[config.mk]
export PLATFORM = asap7
export DESIGN_NAME = ras_ctrl
export DESIGN_NICKNAME = d
export VERILOG_FILES = /design/src/rtl/ras_ctrl.sv
export SDC_FILE = /design/constraint.sdc
export NUM_CORES = 1
export LEC_CHECK = 0
export BUFFER_PORTS_ARGS = -buffer_cell BUFx4_ASAP7_75t_R
export CAP_MARGIN = 20
export CELL_PAD_IN_SITES_DETAIL_PLACEMENT = 2
export CELL_PAD_IN_SITES_GLOBAL_PLACEMENT = 2
export CORE_AREA = 2.5 2.5 17.3 17.5
export CORNER = TC
export CTS_BUF_LIST = BUFx4_ASAP7_75t_R BUFx8_ASAP7_75t_R
export CTS_CLUSTER_SIZE = 8
export DETAILED_ROUTE_END_ITERATION = 10
export DIE_AREA = 0 0 19.8 20
export PLACE_DENSITY_LB_ADDON = 0.1
export SYNTH_ARGS = -nofsm -noshare
export SYNTH_HDL_FRONTEND = slang
export SYNTH_SLANG_ARGS = --single-unit
[constraint.sdc]
# times in ps, capacitances in fF
create_clock -name clk -period 348 [get_ports clk]
set_input_delay 34.8 -clock clk [delete_from_list [all_inputs] [get_ports clk]]
set_output_delay 34.8 -clock clk [all_outputs]
set_load 1 [all_outputs]
[src/rtl/ras_ctrl.sv]
// Return-address stack sequencer: serialises dual-slot call/ret ops, tracks committed top/depth, rolls back on flush.
// Optional RAS_CTRL_STAT_EN adds flush/stall/underflow event counters.
module ras_ctrl #(
   parameter int          ENTRY_WIDTH = 3,
   parameter logic [31:0] RET_OFFSET  = 32'd8
) (
   input  logic                   clk,
   input  logic                   reset,
   input  logic [1:0]             f_valid,
   input  logic [1:0]             f_call,
   input  logic [1:0]             f_ret,
   input  logic [31:0]            f_pc0,
   input  logic [31:0]            f_pc1,
   input  logic [1:0]             c_call,
   input  logic [1:0]             c_ret,
   input  logic                   flush,
   output logic                   f_stall,
   output logic                   push,
   output logic                   pop,
   output logic [31:0]            pc,
   output logic                   top_reset,
   output logic [ENTRY_WIDTH-1:0] top_commit,
   output logic [ENTRY_WIDTH:0]   spec_depth,
`ifdef RAS_CTRL_STAT_EN
   output logic [31:0]            stat_flush,
   output logic [31:0]            stat_stall,
   output logic [31:0]            stat_underflow,
`endif
   output logic                   underflow
);

   localparam logic [ENTRY_WIDTH:0] DMAX = {1'b1, {ENTRY_WIDTH{1'b0}}};

   typedef enum logic [1:0] {IDLE, PEND, RECOV} state_t;

   state_t                 state, state_nx;
   logic                   pend_call, pend_ret;
   logic [31:0]            pend_pc;
   logic                   ld_pend;
   logic                   op_call, op_ret;
   logic [31:0]            op_pc;
   logic                   op0, op1;
   logic [ENTRY_WIDTH-1:0] ctop, ct_nx;
   logic [ENTRY_WIDTH:0]   cdepth, cd_nx;

   assign op0 = f_valid[0] & (f_call[0] | f_ret[0]);
   assign op1 = f_valid[1] & (f_call[1] | f_ret[1]);

   // Net commit effect, slot 0 first so saturation/floor apply in order.
   always_comb begin
      ct_nx = ctop;
      cd_nx = cdepth;
      for (int i = 0; i < 2; i++) begin
         if (c_call[i] && !c_ret[i]) begin
            ct_nx = ct_nx + ENTRY_WIDTH'(1);
            if (cd_nx != DMAX) cd_nx = cd_nx + (ENTRY_WIDTH+1)'(1);
         end else if (c_ret[i] && !c_call[i]) begin
            ct_nx = ct_nx - ENTRY_WIDTH'(1);
            if (cd_nx != '0) cd_nx = cd_nx - (ENTRY_WIDTH+1)'(1);
         end
      end
   end

   always_comb begin
      state_nx  = state;
      f_stall   = 1'b0;
      op_call   = 1'b0;
      op_ret    = 1'b0;
      op_pc     = '0;
      ld_pend   = 1'b0;
      top_reset = 1'b0;
      case (state)
         IDLE: begin
            if (op0) begin
               op_call = f_call[0];
               op_ret  = f_ret[0];
               op_pc   = f_pc0;
               if (op1) begin
                  f_stall  = 1'b1;
                  ld_pend  = 1'b1;
                  state_nx = PEND;
               end
            end else if (op1) begin
               op_call = f_call[1];
               op_ret  = f_ret[1];
               op_pc   = f_pc1;
            end
         end
         PEND: begin
            op_call  = pend_call;
            op_ret   = pend_ret;
            op_pc    = pend_pc;
            state_nx = IDLE;
         end
         RECOV: begin
            f_stall  = 1'b1;
            state_nx = IDLE;
         end
         default: state_nx = IDLE;
      endcase
      if (flush) begin
         op_call   = 1'b0;
         op_ret    = 1'b0;
         ld_pend   = 1'b0;
         top_reset = 1'b1;
         f_stall   = (state == RECOV);
         state_nx  = RECOV;
      end
      if (reset) begin
         f_stall   = 1'b0;
         op_call   = 1'b0;
         op_ret    = 1'b0;
         top_reset = 1'b0;
         ld_pend   = 1'b0;
      end
   end

   // A lone pop on an empty stack is dropped; push+pop (replace) is always legal.
   assign underflow  = op_ret & ~op_call & (spec_depth == '0);
   assign push       = op_call;
   assign pop        = op_ret & ~underflow;
   assign pc         = push ? (op_pc + RET_OFFSET) : 32'd0;
   assign top_commit = reset ? '0 : ct_nx;

   always_ff @(posedge clk) begin
      if (reset) begin
         state      <= IDLE;
         pend_call  <= 1'b0;
         pend_ret   <= 1'b0;
         pend_pc    <= '0;
         ctop       <= '0;
         cdepth     <= '0;
         spec_depth <= '0;
      end else begin
         state  <= state_nx;
         ctop   <= ct_nx;
         cdepth <= cd_nx;
         if (ld_pend) begin
            pend_call <= f_call[1];
            pend_ret  <= f_ret[1];
            pend_pc   <= f_pc1;
         end
         if (flush)
            spec_depth <= cd_nx;
         else if (push && !pop && spec_depth != DMAX)
            spec_depth <= spec_depth + (ENTRY_WIDTH+1)'(1);
         else if (pop && !push)
            spec_depth <= spec_depth - (ENTRY_WIDTH+1)'(1);
      end
   end

`ifdef RAS_CTRL_STAT_EN
   always_ff @(posedge clk) begin
      if (reset) begin
         stat_flush     <= '0;
         stat_stall     <= '0;
         stat_underflow <= '0;
      end else begin
         if (flush)     stat_flush     <= stat_flush + 32'd1;
         if (f_stall)   stat_stall     <= stat_stall + 32'd1;
         if (underflow) stat_underflow <= stat_underflow + 32'd1;
      end
   end
`endif

endmodule

-- After elaboration in Yosys (flattened, before gate mapping)
Cells that the tools add are included.
W data, S select, Z words.
- add/sub/neg operators: 11
- $mul: 0
- divide/modulo/power cells: 0
- magnitude comparators: 0
- eq/ne operators: 7
- shift operators: 0
- muxes and demuxes: 44
- bitwise logic cells: 10
- reductions and logical operators: 21
- operators with widths (operator ; count):
    $mux W32 ; 3
    $pmux W32 S2 ; 1
    $mux W4 ; 11
    $add A32 B4 Y32 const B ; 1
    $mux W1 ; 17
    $mux W3 ; 5
    $add A4 B1 Y4 const B ; 3
    $ne A4 B4 Y1 const B ; 3
    $sub A4 B1 Y4 const B ; 3
    $mux W2 ; 4
    $reduce_bool A4 Y1 ; 2
    $logic_and A1 B1 Y1 ; 7
    $add A3 B1 Y3 const B ; 2
    $logic_not A1 Y1 ; 6
    $ne A3 B3 Y1 const B ; 2
    $pmux W1 S2 ; 3
    $sub A3 B1 Y3 const B ; 2
    $and A1 B1 Y1 ; 5
    $logic_not A4 Y1 ; 1
    $reduce_and A2 Y1 ; 2
    $not A1 Y1 ; 3
    $reduce_bool A3 Y1 ; 1
    $reduce_or A3 Y1 ; 1
    $eq A2 B1 Y1 const B ; 1
    other kinds (3) ; 4
- register bits: 47
- latch bits: 0
- RAM bits: 0
- memory bits (read-only): 0
- input bits: 77
- output and inout port bits: 44
- logic and storage cells: 101
- memories: 0

-- Depth between registers and ports, before layout
Gate-level depths: netlist (run 1).
- depth after elaboration: 17
- depth in mapped cells: 12
- gate-level depth less buffers: 10

-- Least setup slack after synthesis (run 1)
OpenSTA, ideal clock, no wires.
- kind: flip-flop to output port
- start point: reg state[1]
- end point: out pc[31]
- arrival time: 357.8 ps
- required time: 313.2 ps
- setup slack: -44.6 ps
- cell stages (with the launch flop): 10
- buffers on the path: 2
- cell sequence: DFFHQNx1 -> BUFx3 -> AND2x2 -> BUFx2 -> AND3x1 -> AO221x1 -> AND4x1 -> AND4x2 -> AO21x1 -> AND3x2
- word-level cells in the longest chain between the ends: 5
- elaborated cells between the ends (all ways): 8
- those cells by class: add/sub (1); eq/ne (1); mux (5); reduce/logical (1)
- RTL lines (element ; line ; source):
    start, declared ; 36 ; state_t state, state_nx;
    start signal, assigned ; 135 ; state <= state_nx;
    parallel branches: the longest is 4 deep, another holds $add A32 B4 Y32 ; n/a ;
    $mux W32 (*) ; 122 ; assign pc = push ? (op_pc + RET_OFFSET) : 32'd0;
    end, declared ; 20 ; output logic [31:0] pc,
Mark *: on every way between the ends.

-- Final worst setup path (run 1)
- start point: reg state[0]
- end point: out pc[21]
Same word-level chain as after synthesis.

==> metrics.md, run 1 <==
| Metric | Value |
|---|---|
| Status | finished with violations |
| Failing checks | setup timing |
| Pwr Density | 5500 nW/µm² |
| Post-synth top area share | 0.199 |
| Total wire length | 2630 µm |
| WL/cell | 2.80 µm |
| Leading area contributor after synthesis | DFFHQNx1 |
| Synth top area cells | DFFHQNx1, AND2x2, AND3x1 |
| Max_slew headroom | 0.682 |
| P_sw | 0.000194 W |
| Grt ovf | 0 |
| Wire length on M2 | 1050 µm |
| Num ports | 121 |
| HP Class | primary input to register |
| Synth Net Count | 661 |
| Synth Area per Inst | 0.118 µm² |
| Number of diodes | 0 |
| Port-buffer cells | 120 |
| Drt via density | 7.48 |
| Worst vdd ir | 1870 µV |
| Worst skew pair latency | 61 ps |
| Top-count cell post-synth | INVx1 |
| Number of global-route vias before repair | 6843 |
| DR iter-0 viols | 173 |
| CTS tree | done |
| GR Util All Layers | 0.0772 |
| CP Class | register to primary output |
| Post-DRT Antenna Nets | 0 |
| Skew final | 3.52 ps |
| Cell Chain, Critical Path | BUFx6f -> BUFx12f -> NAND3x2 -> OA33x2 -> AO22x2 -> OR4x1 -> BUFx3 -> OR4x1 -> XNOR2x2 -> AND2x4 -> BUFx6f |
| Hold_ws | 12.2 ps |
| Num CTS Buffers | 5 |
| Area Growth Syn to Fin | 46.8% |
| Core area | 215 µm² |
| Post-DP HPWL | 2030 µm |
| GP Congestion | 0.558 |
| Die span in x | 19.8 µm |
| Clock sink total | 47 |
| Peak Freq | 2110 MHz |
| Nature of the critical path endpoint | primary output |
| Pre-antenna DRT Iters | 4 |
| Register area share after synthesis | 0.199 |
| Slowest CP cell | DFFHQNx2 |
| Pins Over Slew Limit | 0 |
| Overall power | 0.000556 W |
| First-pass GRT wire length | 3890 µm |
| Worst-path clk slew | 32 ps |
| Final setup margin | -126 ps |
| H-tree levels | 2 |
| Clock power frac | 0.172 |
| Element type at the critical path start | register |
| Synth top cells by count | INVx1, AND2x2, DFFHQNx1 |
| Clock root buffer | BUFx4 |
| Syn Inst Count | 583 |
| Ys Warns | 1 |
| Drc violations | 0 |
| Combinational power share | 0.501 |
| Share of layout cells above drive strength 1 | 0.540 |
| Die area | 396 µm² |
| CP max stage delay | 64 ps |
| Crit path required time | 313 ps |
| Largest net degree at the start of global routing | 39 |
| Most used DFF post-synth | DFFHQNx1 |
| Die Height | 20 µm |
| Final Hold Violating Endpoints | 0 |
| # nets final | 907 |
| Post-route clock period utilization | 1.36 |
| Vias | 7015 |
| M3 routed WL | 1220 µm |
| Initial core utilization | 0.321 |
| Leak | 110 nW |
| Sw Share | 0.350 |
| Netlist cell types | 41 |
| M4 WL post-DR | 234 µm |
| Area of the mapped netlist | 68.9 µm² |
| Synthesized flop and latch total | 47 |
| Slew @ Worst Pin | 102 ps |
| Max Cap Violations | 0 |
| Core Rows | 54 |
| CP Data Arrival Time | 439 ps |
| Deepest clock path buffer count | 2 |
| Int Pwr | 0.000361 W |
| Ys async rst share | 0 |
| Sequential share of power | 0.327 |
| Final min period | 474 ps |
| Worst Path Max Fanout | 7 |
| RSZ-0062 raised after global routing | true |
| Final setup fails | 40 |
==> layer usage <==
layer	up-vias	track usage	share of wire
M1	2645	-	-
M6	0	0	0
M7	-	0	0
M2	3911	0.177	0.40
M4	78	0.0263	0.089
M3	377	0.147	0.46
M5	4	0.0260	0.047
==> per-stage QoR <==
| step | TNS (ps) | util | cells | cell area [µm²] | setup slack [ps] |
|---|---|---|---|---|---|
| after CTS | -2997 | 0.462 | 929 | 99.2 | -122 |
| after detailed placement | -1487 | 0.421 | 871 | 90.5 | -70.0 |
| final | -3163 | 0.470 | 938 | 101 | -126 |
| after global placement | -1345 | 0.421 | 871 | 90.5 | -62.2 |
| after global routing | -3712 | 0.470 | 938 | 101 | -140 |
| after floorplan | -282 | - | 583 | 70.0 | -24.1 |
==> final cells by class <==
class                      instances  area (µm²)
tap                              108        3.15
clock inverter                     3       0.496
sequential                        47        13.7
timing repair buffer             285        29.5
multi-input combinational        434        51.1
inverter                          56        2.60
clock buffer                       5       0.510
fill                            1421         114
==> cell usage in the layout (no fill, tap or decap), drive strengths merged, types with 2 or more instances in the layout <==
cell,count
BUF,290
INV,58
DFFHQN,47
AND2,47
AND3,46
OAI21,30
OR3,29
OR4,27
AO21,26
NAND2,23
XNOR2,21
NOR2,19
AND4,17
NAND3,17
AO22,16
OA21,15
OA33,15
AO221,13
OA211,13
AOI21,11
AOI22,9
AOI221,6
OR2,5
AO31,5
AND5,4
XOR2,4
OR5,3
OAI22,2
AO222,2
AOI211,2
AO32,2
NOR3,2
==> final timing paths <==
check	end	from	depth (start not counted)	slack, ps
worst max-delay path	pc[21]	state[0]	11	-126
worst min-delay path	pend_pc[24]	f_pc1[24]	4	12
worst max register to register	spec_depth[2]	state[0]	12	-20
worst min register to register	pend_pc[3]	pend_pc[3]	2	64
==> power groups by stage <==
stage | clock network, W | logic [W] | registers, W
3_3_place_gp | 0 | 0.000243 | 0.000191
4_1_cts | 0.0000965 | 0.000274 | 0.000182
6_report | 0.0000955 | 0.000278 | 0.000182
2_1_floorplan | 0 | 0.000159 | 0.000192
3_5_place_dp | 0 | 0.000247 | 0.000191
5_1_grt | 0.000102 | 0.000290 | 0.000182
==> sequential cells by signal, indices dropped and copies added, names as in the netlist <==
register,flops
pend_pc,32
cdepth,4
spec_depth,4
ctop,3
state,2
pend_call,1
pend_ret,1
==> kinds of logic (layout without fill, tap and decap cells) <==
family | Yosys count | in the layout | share of synthesized area
AND/OR/NAND/NOR | 238 | 239 | 0.335
AO/OA/AOI/OAI | 169 | 169 | 0.313
buffers and inverters | 103 | 349 | 0.0921
flip-flops | 47 | 47 | 0.199
XOR/XNOR | 25 | 25 | 0.0584
adder cells (fa/ha/maj) | 1 | 1 | 0.00296
==> critical path, delay by kind of cell, from the launching register on <==
family                    cells  cell delay, ps
AOI/OAI and AO/OA             2              68
xor gates and xnor gates      1              33
DFF                           1              64
and+or+nand+nor               4             112
buffers and inverters         4              96
==> repair_timing <==
action | 4_1_cts | 5_1_grt
endpoints found under the hold margin | 26 | 0
setup endpoints to repair | 41 | 41
cloned | 6 | 0
setup buffers | 18 | 11
resized for setup | 88 | 20
hold buffers | 26 | 0
pin swaps | 53 | 44
(Power assumes the default switching activity.)
==> inputs of run 2 (changes only) <==
==> config.mk (replaced) <==
export PLATFORM = asap7
export DESIGN_NAME = ras_ctrl
export DESIGN_NICKNAME = d
export VERILOG_FILES = /design/src/rtl/ras_ctrl.sv
export SDC_FILE = /design/constraint.sdc
export NUM_CORES = 1
export LEC_CHECK = 0
export ABC_AREA = 1
export BUFFER_PORTS_ARGS = -buffer_cell BUFx4_ASAP7_75t_R
export CAP_MARGIN = 20
export CELL_PAD_IN_SITES_DETAIL_PLACEMENT = 2
export CELL_PAD_IN_SITES_GLOBAL_PLACEMENT = 2
export CORE_AREA = 2.5 2.5 18.2 18.4
export CORNER = TC
export CTS_CLUSTER_SIZE = 8
export DETAILED_ROUTE_END_ITERATION = 10
export DIE_AREA = 0 0 20.7 20.9
export PLACE_DENSITY_LB_ADDON = 0.1
export SYNTH_ARGS = -nofsm -noshare
export SYNTH_HDL_FRONTEND = slang
export SYNTH_SLANG_ARGS = --single-unit
==> run 2 against run 1 <==
  * The run still ends with setup timing unresolved
  * Hold slack lost 7.4 ps
  * Cell count grew 12%
  * Sequential power is essentially flat
  * Total power grew 0.49%
  * Clock power is essentially flat
  * Sequential cell count is the same
  * Critical path type unchanged
==> metrics.md, run 2 <==
| Metric | Value |
|---|---|
| Post-synth top area share | 0.189 (-0.0103) |
| Netlist cell types | 32 (-22%) |
| Flop-to-flop setup slack | -35 ps (-15 ps) |
| Die Height | 20.9 µm (+4.5%) |
| Core area | 245 µm² (+14%) |
| Largest net degree at the start of global routing | 34 (-13%) |
| Hold_sp | flush |
| Slew @ Worst Pin | 75.8 ps (-25.9 ps) |
| Clock root buffer | BUFx4 |
| Worst R2R Start | state[0] |
| H-tree levels | 2 (unchanged) |
| Total wire length | 2630 µm (about the same) |
| Worst r2r dst | spec_depth[2] |
| Post-route clock period utilization | 1.30 (-0.0604) |
| Final Hold Violating Endpoints | 0 (unchanged) |
| Pins Over Slew Limit | 0 (unchanged) |
| Vias | 6822 (-2.8%) |
| Drt via density | 6.52 (-13%) |
| Synth top cells by count | NOR2x1, INVx1, AOI21x1 |
| Area of the mapped netlist | 72.7 µm² (+5.5%) |
| HP Class | primary input to register |
| Number of global-route vias before repair | 6901 (+0.85%) |
| Final setup margin | -105 ps (+21.0 ps) |
| Commonest non-fill, non-tap cell in the layout | BUFx3 |
| Worst vdd ir | 1750 µV (-6.8%) |
| Worst-path clk slew | 32 ps (about the same) |
| Final min period | 453 ps (-21.0 ps) |
| CP endpoint | pc[30] |
| Port-buffer cells | 120 (unchanged) |
| Initial core utilization | 0.296 (-0.0243) |
| Clock sink total | 47 (unchanged) |
| Most flops, register | pend_pc |
| Final setup fails | 36 (-10%) |
| Pre-antenna DRT Iters | 4 (unchanged) |
| Number of diodes | 0 (unchanged) |
| R2R depth | 16 (+4) |
| Skew final | 4.30 ps (+0.781 ps) |
| Num CTS Buffers | 5 (unchanged) |
| GP Congestion | 0.545 (-2.3%) |
| RSZ-0062 raised after global routing | true |
| Failing checks | setup timing |
| Syn Inst Count | 692 (+19%) |
| CP Class | register to primary output |
| Synth Area per Inst | 0.105 µm² (-11%) |
| Share of layout cells above drive strength 1 | 0.427 (-0.112) |
| Deepest clock path buffer count | 2 (unchanged) |
| Post-placement worst setup slack | -44.5 ps (+25.5 ps) |
| Overall power | 0.000558 W (+0.49%) |
| Critical Path Source | state[1] |
| Max_slew headroom | 0.763 (+0.0809) |
| DR iter-0 viols | 94 (-46%) |
| Crit path required time | 313 ps (about the same) |
| Peak Freq | 2210 MHz (+4.6%) |
| Worst skew pair latency | 62 ps (about the same) |
| Max Cap Violations | 0 (unchanged) |
| Drc violations | 0 (unchanged) |
| Element type at the critical path start | register |
| Post-DRT Antenna Nets | 0 (unchanged) |
| Num ports | 121 (unchanged) |
| Die span in x | 20.7 µm (+4.5%) |
| Synth top area cells | DFFHQNx1, AOI21x1, NOR2x1 |
| GR Util All Layers | 0.0712 (-0.00600) |
| First-pass GRT wire length | 3890 µm (-0.13%) |
| CP Data Arrival Time | 418 ps (-21 ps) |
| WL/cell | 2.51 µm (-10%) |
| Post-DP HPWL | 2080 µm (+2.6%) |
| Core Rows | 58 (+7.4%) |
| Leak | 105 nW (-4.9%) |
| Ys async rst share | 0 (unchanged) |
| Top-count cell post-synth | NOR2x1 |
| Nature of the critical path endpoint | primary output |
| Leading area contributor after synthesis | DFFHQNx1 |
| Grt ovf | 0 (unchanged) |
| Die area | 433 µm² (+9.2%) |
| Area Growth Syn to Fin | 42.7% |
| # nets final | 1008 (+11%) |
| Status | finished with violations |
| Most used DFF post-synth | DFFHQNx1 |
| Ys Warns | 1 (unchanged) |
| Max FFs per register | 32 (unchanged) |
| Regs by FF count | pend_pc: 32 flops, cdepth: 4 flops, spec_depth: 4 flops |
| Register area share after synthesis | 0.189 (-0.0103) |
| Worst Path Max Fanout | 16 (+9) |
| Synthesized flop and latch total | 47 (unchanged) |
| Pwr Density | 5390 nW/µm² (-2.0%) |
| Synth Net Count | 770 (+16%) |
| CTS tree | done |
| Setup TNS | -2630 ps (+533 ps) |
| Most frequent cells in the layout | BUFx3, BUFx4, NOR2x1, INVx1, AOI21x1 |
==> run 2: how the worst min path moves through the flow <==
stage	end	slack [ps]	cells after the start
finish	spec_depth[0]	5	3
floorplan	pend_call	43	1
global route	spec_depth[0]	3	3
CTS	spec_depth[0]	3	3
detailed placement	pend_pc[27]	55	1
global placement	pend_pc[22]	54	1
==> run 2: logic make-up (layout without fill, tap and decap cells) <==
group,after synthesis,in the layout,share of synthesized area
AO/OA/AOI/OAI,222,222,0.328
XOR/XNOR,9,9,0.0199
buffers and inverters,134,373,0.103
AND/OR/NAND/NOR,279,279,0.358
flip-flops,47,47,0.189
adder cells (fa/ha/maj),1,1,0.00281
==> run 2: area by class of cell <==
class	count	area (µm²)
Sequential cell	47	13.7
Inverter	100	4.84
Timing Repair Buffer	264	27.3
Clock inverter	3	0.496
Tap cell	116	3.38
Multi-Input combinational cell	511	53.4
Fill cell	1688	142
Timing Repair inverter	1	0.0875
Clock buffer	5	0.510
==> run 2: power breakdown <==
group | internal [W] | switching (W) | total (W)
Clock | 0.0000315 | 0.0000638 | 0.0000952
Combinational | 0.000139 | 0.000143 | 0.000283
Sequential | 0.000171 | 0.00000878 | 0.000180
Total | 0.000342 | 0.000216 | 0.000558
==> run 2: what timing repair did <==
item	4_1_cts	5_1_grt
gates resized for setup	78	27
setup buffers	25	25
hold buffers	15	0
pin swaps	65	43
gates cloned	4	0
hold endpoints to repair	15	0
setup endpoints to repair	37	41
==> run 2: worst max-delay path, cell delays in order (launching register included) <==
cell,delay (ps)
DFFHQNx2,77
NAND2x2,21
INVx3,15
BUFx6f,24
OA21x2,24
AOI21x1,23
NOR2x1,27
NAND2x1,23
NOR2x1,18
NAND2x1,21
INVx1,13
AOI21x1,16
NOR3x1,15
BUFx4,31
==> run 2: metrics by stage <==
step	instances	hold WS [ps]	cell area, µm²	utilization
detailed placement	977	55.2	93.5	0.381
global placement	977	54.4	93.5	0.381
floorplan	692	43.0	72.8	-
CTS	1029	2.86	101	0.412
finish	1047	4.85	104	0.423
global route	1047	3.17	104	0.423
==> run 2: layer usage <==
layer	share of wire	GRT usage	vias to the layer above	wire length [µm]
M1	-	-	2728	-
M2	0.40	0.146	3793	1040
M5	0.036	0.0159	0	94
M4	0.083	0.0337	61	219
M3	0.48	0.149	240	1270
M7	0	0	-	0
M6	0	0	0	0
